**src/rtl/mem_arbiter_pkg.sv**
```systemverilog
// mem_arb_types: shared definitions for the N-channel memory arbiter.
//   arb_state_e   - arbiter FSM states (IDLE, BUSY)
//   ARB_FIXED/RR  - priority-mode selectors fed to arb_picker
//   clog2_min1    - ceil(log2(v)) clamped to at least 1, for index/counter widths
package mem_arb_types;

    typedef enum logic {
        IDLE = 1'b0,
        BUSY = 1'b1
    } arb_state_e;

    localparam logic ARB_FIXED = 1'b0;
    localparam logic ARB_RR    = 1'b1;

    function automatic int unsigned clog2_min1(input int unsigned v);
        return (v <= 1) ? 1 : $clog2(v);
    endfunction

endpackage

```
**src/rtl/mem_arbiter_picker.sv**
```systemverilog
// arb_picker: combinational winner selection for mem_arbiter.
//   req_i        - request vector, one bit per channel
//   last_grant_i - most recently granted channel (round-robin pointer)
//   mode_i       - ARB_FIXED: lowest index wins; ARB_RR: search from last_grant_i+1
//   winner_o     - selected channel index (0 when no request)
//   valid_o      - at least one request present
module arb_picker
    import mem_arb_types::*;
#(
    parameter int unsigned NUM_CH = 2,
    parameter int unsigned GW     = 1
) (
    input  logic [NUM_CH-1:0] req_i,
    input  logic [GW-1:0]     last_grant_i,
    input  logic              mode_i,
    output logic [GW-1:0]     winner_o,
    output logic              valid_o
);

    logic [2*NUM_CH-1:0] dbl;
    logic [NUM_CH-1:0]   rot;
    int unsigned         start;
    int unsigned         idx;
    logic                found;

    // Requests are duplicated side by side so that shifting right by the
    // start position yields the wrapped search order in the low NUM_CH bits;
    // a plain lowest-bit priority encode then finds the winner.
    always_comb begin
        dbl   = {req_i, req_i};
        start = 0;
        if (mode_i == ARB_RR) begin
            start = 32'(last_grant_i) + 1;
            if (start >= NUM_CH) start = 0;
        end
        rot      = NUM_CH'(dbl >> start);
        valid_o  = |req_i;
        found    = 1'b0;
        idx      = 0;
        for (int unsigned i = 0; i < NUM_CH; i++) begin
            if (!found && rot[i]) begin
                found = 1'b1;
                idx   = start + i;
                if (idx >= NUM_CH) idx = idx - NUM_CH;
            end
        end
        winner_o = GW'(idx);
    end

endmodule

```
**src/rtl/mem_arbiter.sv**
```systemverilog
// mem_arbiter: merges NUM_CH requester memory ports onto one downstream port.
//   clk, rst                 - clock; asynchronous active-low reset
//   ch_address/read/write/byte_enable/wdata - packed per-channel requests
//   ch_rdata                 - read data broadcast (mem_rdata pass-through)
//   ch_resp                  - per-channel one-cycle completion pulse
//   mem_address/read/write/byte_enable/wdata - registered downstream request
//   mem_rdata, mem_resp      - downstream read data and completion
//   grant_id, busy           - served channel / transaction outstanding
//   timeout_err              - sticky watchdog flag (TIMEOUT=0 disables)
module mem_arbiter
    import mem_arb_types::*;
#(
    parameter int unsigned NUM_CH  = 2,
    parameter int unsigned ADDR_W  = 32,
    parameter int unsigned DATA_W  = 32,
    parameter bit          RR_MODE = 1'b1,
    parameter int unsigned TIMEOUT = 0,
    localparam int unsigned BE_W   = DATA_W / 8,
    localparam int unsigned GW     = clog2_min1(NUM_CH)
) (
    input  logic                     clk,
    input  logic                     rst,
    input  logic [NUM_CH*ADDR_W-1:0] ch_address,
    input  logic [NUM_CH-1:0]        ch_read,
    input  logic [NUM_CH-1:0]        ch_write,
    input  logic [NUM_CH*BE_W-1:0]   ch_byte_enable,
    input  logic [NUM_CH*DATA_W-1:0] ch_wdata,
    output logic [DATA_W-1:0]        ch_rdata,
    output logic [NUM_CH-1:0]        ch_resp,
    output logic [ADDR_W-1:0]        mem_address,
    output logic                     mem_read,
    output logic                     mem_write,
    output logic [BE_W-1:0]          mem_byte_enable,
    output logic [DATA_W-1:0]        mem_wdata,
    input  logic [DATA_W-1:0]        mem_rdata,
    input  logic                     mem_resp,
    output logic [GW-1:0]            grant_id,
    output logic                     busy,
    output logic                     timeout_err
);

    localparam int unsigned CW = clog2_min1(TIMEOUT + 1);

    // Field widths track the module parameters, so the latched-request
    // record is declared here rather than in the shared package.
    typedef struct packed {
        logic [ADDR_W-1:0] addr;
        logic [BE_W-1:0]   be;
        logic [DATA_W-1:0] wdata;
        logic              is_write;
    } mem_req_t;

    arb_state_e        state_q, state_d;
    mem_req_t          req_q, req_d;
    logic [GW-1:0]     grant_q, grant_d;
    logic [GW-1:0]     last_q, last_d;
    logic              rd_q, rd_d;
    logic              wr_q, wr_d;
    logic [CW-1:0]     cnt_q, cnt_d;
    logic              err_q, err_d;

    logic [GW-1:0]     winner;
    logic              win_valid;
    int unsigned       w;

    arb_picker #(
        .NUM_CH (NUM_CH),
        .GW     (GW)
    ) u_picker (
        .req_i        (ch_read | ch_write),
        .last_grant_i (last_q),
        .mode_i       (RR_MODE ? ARB_RR : ARB_FIXED),
        .winner_o     (winner),
        .valid_o      (win_valid)
    );

    always_comb begin
        state_d = state_q;
        req_d   = req_q;
        grant_d = grant_q;
        last_d  = last_q;
        rd_d    = rd_q;
        wr_d    = wr_q;
        cnt_d   = cnt_q;
        err_d   = err_q;
        ch_resp = '0;
        w       = 32'(winner);
        unique case (state_q)
            IDLE: begin
                if (win_valid) begin
                    state_d        = BUSY;
                    grant_d        = winner;
                    last_d         = winner;
                    req_d.addr     = ch_address[w*ADDR_W +: ADDR_W];
                    req_d.be       = ch_byte_enable[w*BE_W +: BE_W];
                    req_d.wdata    = ch_wdata[w*DATA_W +: DATA_W];
                    // Read+write together resolves to a write.
                    req_d.is_write = ch_write[w];
                    wr_d           = ch_write[w];
                    rd_d           = ~ch_write[w];
                    cnt_d          = '0;
                end
            end
            BUSY: begin
                if (mem_resp) begin
                    for (int unsigned i = 0; i < NUM_CH; i++) begin
                        ch_resp[i] = (32'(grant_q) == i);
                    end
                    state_d = IDLE;
                    rd_d    = 1'b0;
                    wr_d    = 1'b0;
                end else if (TIMEOUT != 0 && cnt_q != CW'(TIMEOUT)) begin
                    cnt_d = cnt_q + 1'b1;
                    if (cnt_d == CW'(TIMEOUT)) err_d = 1'b1;
                end
            end
            default: state_d = IDLE;
        endcase
    end

    always_ff @(posedge clk or negedge rst) begin
        if (!rst) begin
            state_q <= IDLE;
            req_q   <= '0;
            grant_q <= '0;
            last_q  <= GW'(NUM_CH - 1);
            rd_q    <= 1'b0;
            wr_q    <= 1'b0;
            cnt_q   <= '0;
            err_q   <= 1'b0;
        end else begin
            state_q <= state_d;
            req_q   <= req_d;
            grant_q <= grant_d;
            last_q  <= last_d;
            rd_q    <= rd_d;
            wr_q    <= wr_d;
            cnt_q   <= cnt_d;
            err_q   <= err_d;
        end
    end

    assign ch_rdata        = mem_rdata;
    assign mem_address     = req_q.addr;
    assign mem_byte_enable = req_q.be;
    assign mem_wdata       = req_q.wdata;
    assign mem_read        = rd_q;
    assign mem_write       = wr_q;
    assign grant_id        = grant_q;
    assign busy            = (state_q == BUSY);
    assign timeout_err     = err_q;

    a_no_rd_wr : assert property (@(posedge clk) disable iff (!rst)
        (ch_read & ch_write) == '0);

endmodule
```
**config.mk**
```make
export PLATFORM = asap7
export DESIGN_NAME = mem_arbiter
export DESIGN_NICKNAME = d
export VERILOG_FILES = /design/src/rtl/mem_arbiter_pkg.sv /design/src/rtl/mem_arbiter_picker.sv /design/src/rtl/mem_arbiter.sv
export SDC_FILE = /design/constraint.sdc
export NUM_CORES = 1
export LEC_CHECK = 0
export BUFFER_PORTS_ARGS = -buffer_cell BUFx2_ASAP7_75t_R
export CAP_MARGIN = 20
export CORE_UTILIZATION = 25
export CORNER = TC
export DETAILED_ROUTE_END_ITERATION = 16
export PLACE_DENSITY_LB_ADDON = 0.05
export SYNTH_ARGS = -nofsm -noshare
export SYNTH_HDL_FRONTEND = slang
export SYNTH_SLANG_ARGS = --single-unit
```
**constraint.sdc**
```tcl
# times in ps, capacitances in fF
create_clock -name clk -period 260 [get_ports clk]
set_clock_uncertainty 5 [all_clocks]
set_input_delay 52 -clock clk [delete_from_list [all_inputs] [get_ports clk]]
set_output_delay 52 -clock clk [all_outputs]
set_load 2 [all_outputs]
```
* Word level (Yosys, flattened, before mapping)
Index checks and enable logic that the tools add are counted.
Operators by class: add/subtract/negate cells 4, magnitude comparators 4, equal/unequal tests 2, shift-type cells 4, mux-type cells 18, bitwise gates (word level) 4, reductions and logical operators 5
Operators with widths (number):
- 64-bit by 7-bit variable part select with 32-bit output | 2
- 32-bit by 2-bit >= comparator with 1-bit output (second input constant) | 2
- 1-bit two-way mux | 12
- 8-bit by 4-bit variable part select with 4-bit output | 1
- 2-bit two-way mux | 3
- 1-bit one-hot mux with 2 select lines | 3
- 2-bit AND reduction | 2
- 4-bit by 2-bit >> shifter with 2-bit output | 1
- 2-bit by 1-bit adder with 3-bit output (second input constant) | 1
- 1-bit NOT | 3
- 1-bit by 1-bit adder with 2-bit output (second input constant) | 1
- 2-bit >= comparator (second input constant) | 1
- 1-bit by 2-bit less-than comparator with 1-bit output (second input constant) | 1
- 2-bit by 1-bit != test with 1-bit output (second input constant) | 1
- 2-bit != test (second input constant) | 1
- 2-bit OR | 1
- 2-bit OR reduction | 1
- 1-bit subtractor (second input constant) | 2
- 1-bit logical AND | 1
- 1-bit logical NOT | 1
Storage, ports and cells: flip-flop bits (word level) 73, input bits 175, logic and storage cells 49

* Depth between registers and ports, before layout
Gate-level depths: netlist of run 1.
depth after elaboration 13, mapped depth 6, mapped depth without buffers 4

* Cells and area by module
From an unflattened synthesis of run 1, not the netlist that was laid out.
Second synthesis, totals: cells, all modules 504, area, all modules 62.767 um^2
By module, submodules not included:
- mem_arbiter | times used 1, cells each 500, area each 62.359 um^2
- arb_picker | times used 1, cells each 4, area each 0.408 um^2

* Worst setup path before layout of run 1
Ideal clock, no wire load.
path type input port to flip-flop, start input port ch_read[0], end register req_q (netlist bit mem_address[2]), setup time 18.8 ps, data arrival time 195.3 ps, path slack 40.9 ps, stages 6, cells stage by stage OR2x2 > AOI21x1 > BUFx3 > BUFx6f > AO21x1 > OA22x2
Between the ends: longest elaborated chain between the ends 7, elaborated cells on any way between the ends 10, those cells by class 2 x shift; 3 x mux; 1 x bitwise; 4 x reduce/logical
RTL lines:
- start: declaration | RTL line mem_arbiter.sv:24 | input logic [NUM_CH-1:0] ch_read,
- 2-bit OR * | RTL line mem_arbiter.sv:70 | .req_i (ch_read | ch_write),
- 4-bit by 2-bit >> shifter with 2-bit output | RTL line mem_arbiter_picker.sv:36 | rot = NUM_CH'(dbl >> start);
- 1-bit two-way mux | RTL line mem_arbiter_picker.sv:41 | if (!found && rot[i]) begin
- 1-bit logical NOT | RTL line mem_arbiter_picker.sv:41
- 1-bit logical AND | RTL line mem_arbiter_picker.sv:41
- 1-bit two-way mux | RTL line mem_arbiter_picker.sv:41
- 64-bit by 7-bit variable part select with 32-bit output | RTL line mem_arbiter.sv:94 | req_d.addr = ch_address[w*ADDR_W +: ADDR_W];
- end signal: assignment | RTL line mem_arbiter.sv:133 | req_q <= req_d;
- end: declaration | RTL line mem_arbiter.sv:54 | mem_req_t req_q, req_d;
Every way passes the cells marked *; elsewhere a longest branch is shown, timed or not. A chain may end at the register's enable or synchronous reset.

* Worst setup path after layout of run 1
start register state_q, in the netlist busy, end output port ch_resp[0]
Between the ends: longest elaborated chain between the ends 1
RTL lines:
- start: declaration | RTL line mem_arbiter.sv:53 | arb_state_e state_q, state_d;
- start signal: assignment | RTL line mem_arbiter.sv:132 | state_q <= state_d;
- 2-bit two-way mux | RTL line mem_arbiter.sv:88 | unique case (state_q)
- end: declaration | RTL line mem_arbiter.sv:29 | output logic [NUM_CH-1:0] ch_resp,
Every way passes these cells.

==> metrics.txt, run 1 <==
antenna cells 0; Post-Syn Instances between 400 and 500; HP Class input pin to asynchronous set/reset pin; starting DRC count in detailed routing 80; total wire length after detailed routing about 1800 um; global-route usage over all layers 0.06871; DIE WIDTH between 15 and 20 um; total power 2.055 mW; root buf cell BUFx4_ASAP7_75t_R; Seq. cell area between 20 and 30 um^2; average via count per standard cell 6.051; shortest clock period the worst path allows after layout 256.9 ps; Worst setup EP type output port; number of standard-cell rows in the floorplan 57; die extent in y ~17 um; transition at the pin with the smallest max-transition slack about 98 ps; # DRC 0; Sink Count 73; leakage power roughly 55 nW; Syn-to-layout area delta 35.09%; number of fillers in the final layout 1241; part of the Yosys area used for sequential elements 0.4619; share of cells above drive strength 1 0.5663; final hold vios 0; # port buffers 216; total area of multi-input combinational cells 23.78 um^2; power density over cell area approximately 25000 mW/mm^2; Worst Path Max Fanout 4; Max Buffers Root-to-Sink 2; worst endpoint required time around 200 ps; synthesized area per cell roughly 0.14 um^2; cell count after placement about 790; worst vdd ir 0.006515 V; number of cell instances on the worst register-to-register path 5; Synthesis Warnings 1; total clock buffers created by CTS 9; cell with the biggest individual delay on the critical path DFFASRHQNx1_ASAP7_75t_R; crit path DAT 200 ps; Yosys reg bits 73; H-tree depth 3; type of element launching the critical path flip-flop; CTS tree built; non-filler instance count after layout a little over 800; number of global-route vias before repair around 5000; worst setup path category flip-flop to output port; Layout Nets 864; die area between 300 and 400 um^2; worst max-slew margin expressed relative to the limit 0.6939; iteration count of the initial detailed-routing pass 2; clock network latency to the later pin of the worst-skew pair ~63 ps; Register-to-Register Setup Slack approximately 25 ps; final setup margin roughly 3.1 ps; clock-pin slew of the registers on the worst-case setup and hold paths 25 ps; global-route wire length before repair approximately 2600 um; critical-path cell list INVx2 -> AND3x1 -> BUFx3; Detailed Place HPWL 1310 um; via count 4889; starting density of the core 0.2521; setup repair after global routing missed its margin yes; count of different cell masters after synthesis 19; grt ovf 0; area of the core roughly 240 um^2; final setup fails 0; Final Wtd Congestion about 0.54; maximum number of pins on one net before global-route repair 47; worst setup timing slack at the placement stage between 15 and 20 ps; Highest Clock Rate between 3 and 4 GHz; Crit Reg-Reg Endpoint mem_wdata[25]; Setup Total Neg Slack 0 ps; synthesized area approximately 60 um^2; Crit path largest cell delay 69 ps; final antenna-violating net count 0; Critical R2R Launch last_q; number of max-slew violations in the final report 0; average detailed-routed wire length per instance about 2.2 um; ports placed on the boundary between 200 and 300; portion of the clock cycle consumed by the worst path in the final layout 0.9882; Maximum Capacitance Violations 0; outcome completed
## layout by cell type, fill, tap and decap left out, types with 3 or more instances in the layout
cell,n
AO21x1_ASAP7_75t_R,71
INVx1_ASAP7_75t_R,73
AND2x2_ASAP7_75t_R,70
BUFx3_ASAP7_75t_R,6
BUFx4_ASAP7_75t_R,9
OA22x2_ASAP7_75t_R,68
BUFx6f_ASAP7_75t_R,9
BUFx2_ASAP7_75t_R,218
TIEHIx1_ASAP7_75t_R,73
OAI21x1_ASAP7_75t_R,4
DFFASRHQNx1_ASAP7_75t_R,73
INVx3_ASAP7_75t_R,3
## metrics by stage
stage	cell area [um^2]	util	hold WS, ps
after floorplan	63.06	-	20.33
after global placement	79.05	0.3326	63.15
after detailed placement	79.05	0.3326	63.82
after CTS	80.90	0.3404	5.210
after global routing	80.93	0.3405	4.179
final	80.93	0.3405	5.375
## critical path, delay by kind of cell, from the launching register on
kind          cells  cell delay [ps]
flops             1               69
buf+inv           2               39
simple gates      1               29
## repair_timing
item                                    CTS  global route
pin swaps                                 1             1
setup buffers                             1             0
cloned                                    0             0
endpoints found under the setup margin    3             2
hold buffers                              2             0
gates resized for setup                   2             2
endpoints found under the hold margin    15             0
## synthesized netlist by cell type, drive strengths merged
master | n | area share
BUF | 63 | 0.085
OA22 | 68 | 0.17
AO32 | 1 | 0.0019
AND3 | 2 | 0.0029
OAI21 | 4 | 0.0078
TIELO | 1 | 0.00073
AOI21 | 1 | 0.0019
OR3 | 1 | 0.0015
DFFASRHQN | 73 | 0.46
OA21 | 2 | 0.0034
AO21 | 72 | 0.11
TIEHI | 1 | 0.00073
INV | 75 | 0.055
AND2 | 70 | 0.10
OR2 | 2 | 0.0029
NOR2 | 1 | 0.0015
## final cells by class
class                      instances  share of cell area
multi-input combinational        224              0.2938
clock inverter                     4            0.003963
tie                               74             0.03999
clock buffer                      12             0.01567
timing repair buffer             232              0.2227
tap                              114             0.04107
sequential                        73              0.3419
inverter                          75             0.04089
## routing by layer
metal	wire (um)	GRT usage	vias up
M5	127	0.03586	14
M7	0	0	-
M6	2	0.001443	0
M2	652	0.1429	2545
M3	811	0.1316	328
M1	-	-	1825
M4	168	0.02769	177
## cell families after synthesis
group,count (synthesis),synth area share
buffers and inverters,138,0.1397
other,2,0.001460
AND/OR/NAND/NOR,76,0.1110
AO/OA/AOI/OAI,148,0.2860
flip-flops,73,0.4619
## state kept, by name (all words and copies together) (netlist names)
signal,flops
grant_id,1
last_q,1
mem_write,1
mem_wdata,32
mem_address,32
busy,1
mem_byte_enable,4
mem_read,1
## power by group
part | leakage (nW) | internal, mW | total [mW] | switching, mW
sequential | 13.5 | 0.603 | 0.655 | 0.0512
clock | 1.88 | 0.0928 | 0.216 | 0.123
combinational | 39.2 | 0.601 | 1.18 | 0.584
## worst max path at each step
stage | startpoint | endpoint | slack [ps] | cells past startpoint
3_3_place_gp | ch_write[0] | mem_address[22] | 16 | 6
6_report | busy | ch_resp[0] | 3 | 3
5_1_grt | busy | ch_resp[0] | -7 | 3
4_1_cts | busy | ch_resp[0] | -2 | 3
2_1_floorplan | ch_read[0] | mem_address[2] | 41 | 6
3_5_place_dp | ch_write[0] | mem_address[13] | 17 | 6
No activity file was read; power rests on OpenSTA's default activity.
==> run 2, diff against run 1 <==
--- a/config.mk
+++ b/config.mk
@@ -7,10 +7,12 @@
 export LEC_CHECK = 0
 export BUFFER_PORTS_ARGS = -buffer_cell BUFx2_ASAP7_75t_R
 export CAP_MARGIN = 20
-export CORE_UTILIZATION = 25
+export CORE_UTILIZATION = 46
 export CORNER = TC
 export DETAILED_ROUTE_END_ITERATION = 16
 export PLACE_DENSITY_LB_ADDON = 0.05
 export SYNTH_ARGS = -nofsm -noshare
 export SYNTH_HDL_FRONTEND = slang
+export SYNTH_HIERARCHICAL = 1
+export SYNTH_MINIMUM_KEEP_SIZE = 0
 export SYNTH_SLANG_ARGS = --single-unit
==> run 2 against run 1 <==
Critical path depth unchanged. Largest power group unchanged. Via count up 5.5%. Synthesized cell count up 15%. Largest cell class unchanged. Critical path type unchanged. Non-clock buffer count up 5. Worst setup slack better by 1.1 ps. Highest routed layer unchanged. Worst hold slack better by 4.0 ps.
==> metrics.txt, run 2 <==
outcome completed; Synthesis Warnings 33; global-route wire length before repair between 2000 and 2500 um; Setup Total Neg Slack 0 ps; part of the Yosys area used for sequential elements 0.4409; main flop type after synthesis DFFASRHQNx1_ASAP7_75t_R; average via count per standard cell around 6; most numerous cell in the Yosys netlist INVx1_ASAP7_75t_R; cell count after placement slightly above 800; highest-count cells in the layout ignoring fill and taps 219 x BUFx2_ASAP7_75t_R, 140 x INVx1_ASAP7_75t_R, 74 x TIEHIx1_ASAP7_75t_R; Register-to-Register Setup Slack between 8 and 9 ps; Critical R2R Launch last_q; total wire length after detailed routing around 1500 um; count of different cell masters after synthesis 17; Crit path largest cell delay roughly 67 ps; Max Buffers Root-to-Sink 2; worst vdd ir approximately 0.007 V; Worst setup EP type output port; share of cells above drive strength 1 0.4302; post-placement cell area 81.60 um^2; clock-pin slew of the registers on the worst-case setup and hold paths about 23 ps; biggest area consumer among synthesized cells DFFASRHQNx1_ASAP7_75t_R; total clock buffers created by CTS 9; average detailed-routed wire length per instance between 1.5 and 2 um; portion of the clock cycle consumed by the worst path in the final layout 0.9838; Buf+Inv Stages, Crit Path 2; synth cell count leaders 142 x INVx1_ASAP7_75t_R, 73 x DFFASRHQNx1_ASAP7_75t_R, 70 x AOI21x1_ASAP7_75t_R, 70 x NAND2x1_ASAP7_75t_R, 69 x OA211x2_ASAP7_75t_R; shortest clock period the worst path allows after layout approximately 260 ps; cell with the biggest individual delay on the critical path DFFASRHQNx1_ASAP7_75t_R; number of cell instances on the worst register-to-register path 7; synthesized area between 60 and 70 um^2; synth top area cells DFFASRHQNx1_ASAP7_75t_R 44%, AOI21x1_ASAP7_75t_R 13%, OA211x2_ASAP7_75t_R 13%; die extent in y roughly 14 um; antenna cells 0; CP top delay family flip-flops; setup repair after global routing missed its margin yes; Maximum Capacitance Violations 0; final setup fails 0; starting DRC count in detailed routing between 100 and 150; worst endpoint required time between 200 and 250 ps; Final Wtd Congestion around 0.56; M4 WL about 170 um; Non-Filler Cell Area, Final roughly 84 um^2; Highest Clock Rate between 3 and 4 GHz; CTS tree built; power density over cell area around 24000 mW/mm^2; # port buffers between 200 and 250; final setup margin about 4.2 ps; final antenna-violating net count 0; final hold slack around 9.4 ps; clock network latency to the later pin of the worst-skew pair ~62 ps; Sink Count 73; grt ovf 0; non-filler instance count after layout 851; total length of routed M3 wires 639 um; starting density of the core 0.4767; die area ~190 um^2; DIE WIDTH between 10 and 15 um; worst setup timing slack at the placement stage -15.53 ps; share of the synthesized area in the top cell type 0.4409; Crit Reg-Reg Endpoint mem_address[25]; transition at the pin with the smallest max-transition slack around 120 ps; crit path DAT slightly below 200 ps; Async SR Flop Fraction 1.000; H-tree depth 3; # DRC 0; worst max-slew margin expressed relative to the limit 0.6226; final hold vios 0; worst setup path category flip-flop to output port; HP Class input pin to asynchronous set/reset pin; type of element launching the critical path flip-flop; number of global-route vias before repair just over 5000; synthesized area per cell 0.1245 um^2; Syn-to-layout area delta 34.05%; fraction of the core area covered by cells at the end of the flow 0.6391; iteration count of the initial detailed-routing pass 3; number of max-slew violations in the final report 0; number of standard-cell rows in the floorplan 42; maximum number of pins on one net before global-route repair 42; Yosys reg bits 73; area of the core around 130 um^2; critical-path cell list INVx2 -> AND3x1 -> BUFx3; Detailed Place HPWL roughly 1200 um; Layout Nets between 900 and 1000; total power slightly below 2 mW; M2 wire length around 520 um; Worst Path Max Fanout 4; leakage power between 50 and 60 nW; Post-Syn Instances between 500 and 600; root buf cell BUFx4_ASAP7_75t_R; top layer in use M6; ports placed on the boundary approximately 280; global-route usage over all layers 0.09827; leading cell type in the layout, fill and taps excluded BUFx2_ASAP7_75t_R; via count approximately 5200
## run 2: worst max-delay path by stage
| stage | slack (ps) | startpoint | depth (start not counted) | end |
|---|---|---|---|---|
| 5_1_grt | -4 | busy | 3 | ch_resp[1] |
| 4_1_cts | 2 | busy | 3 | ch_resp[1] |
| 6_report | 4 | busy | 3 | ch_resp[1] |
| 3_3_place_gp | -11 | ch_write[0] | 8 | mem_wdata[8] |
| 3_5_place_dp | -16 | ch_write[0] | 8 | mem_wdata[22] |
| 2_1_floorplan | 7 | ch_write[0] | 8 | mem_address[25] |
## run 2: layout make-up
type | instances | area (um^2)
Fill cell | 775 | 47.52
Sequential cell | 73 | 27.67
Multi-Input combinational cell | 223 | 23.74
Timing Repair Buffer | 237 | 18.75
Inverter | 143 | 6.299
Tie cell | 75 | 3.281
Tap cell | 84 | 2.449
Clock buffer | 16 | 1.954
## run 2: routing by layer
| layer | global-route usage | vias up |
|---|---|---|
| M2 | 0.2060 | 2619 |
| M1 | - | 1965 |
| M3 | 0.1695 | 368 |
| M7 | 0 | - |
| M5 | 0.07244 | 10 |
| M4 | 0.04285 | 198 |
| M6 | 0.001668 | 0 |
## run 2: repair_timing
item / 4_1_cts / 5_1_grt
hold buffers: 2 / 0
hold endpoints to repair: 12 / 0
pin swaps: 0 / 1
resized for setup: 1 / 5
setup buffers: 2 / 1
cloned: 0 / 0
endpoints found under the setup margin: 2 / 4
## run 2: cells by family after synthesis
family          after synthesis  synth area share
buf+inv                     206            0.1796
compound gates              145            0.2676
simple gates                 78            0.1106
flops                        73            0.4409
other cells                   2          0.001394
## run 2: worst reg2reg max path, stage by stage, from the launching register on
cell,delay [ps]
DFFASRHQNx1_ASAP7_75t_R,57
INVx1_ASAP7_75t_R,15
OAI21x1_ASAP7_75t_R,16
AND2x4_ASAP7_75t_R,32
BUFx24_ASAP7_75t_R,36
NAND2x1_ASAP7_75t_R,21
OA211x2_ASAP7_75t_R,38
AOI21x1_ASAP7_75t_R,13
## run 2: report_power, final
group	switching, mW	internal, mW	leakage (nW)
sequential	0.133	0.600	13.5
clock	0.113	0.137	2.51
combinational	0.527	0.468	41.6
total	0.773	1.21	57.6
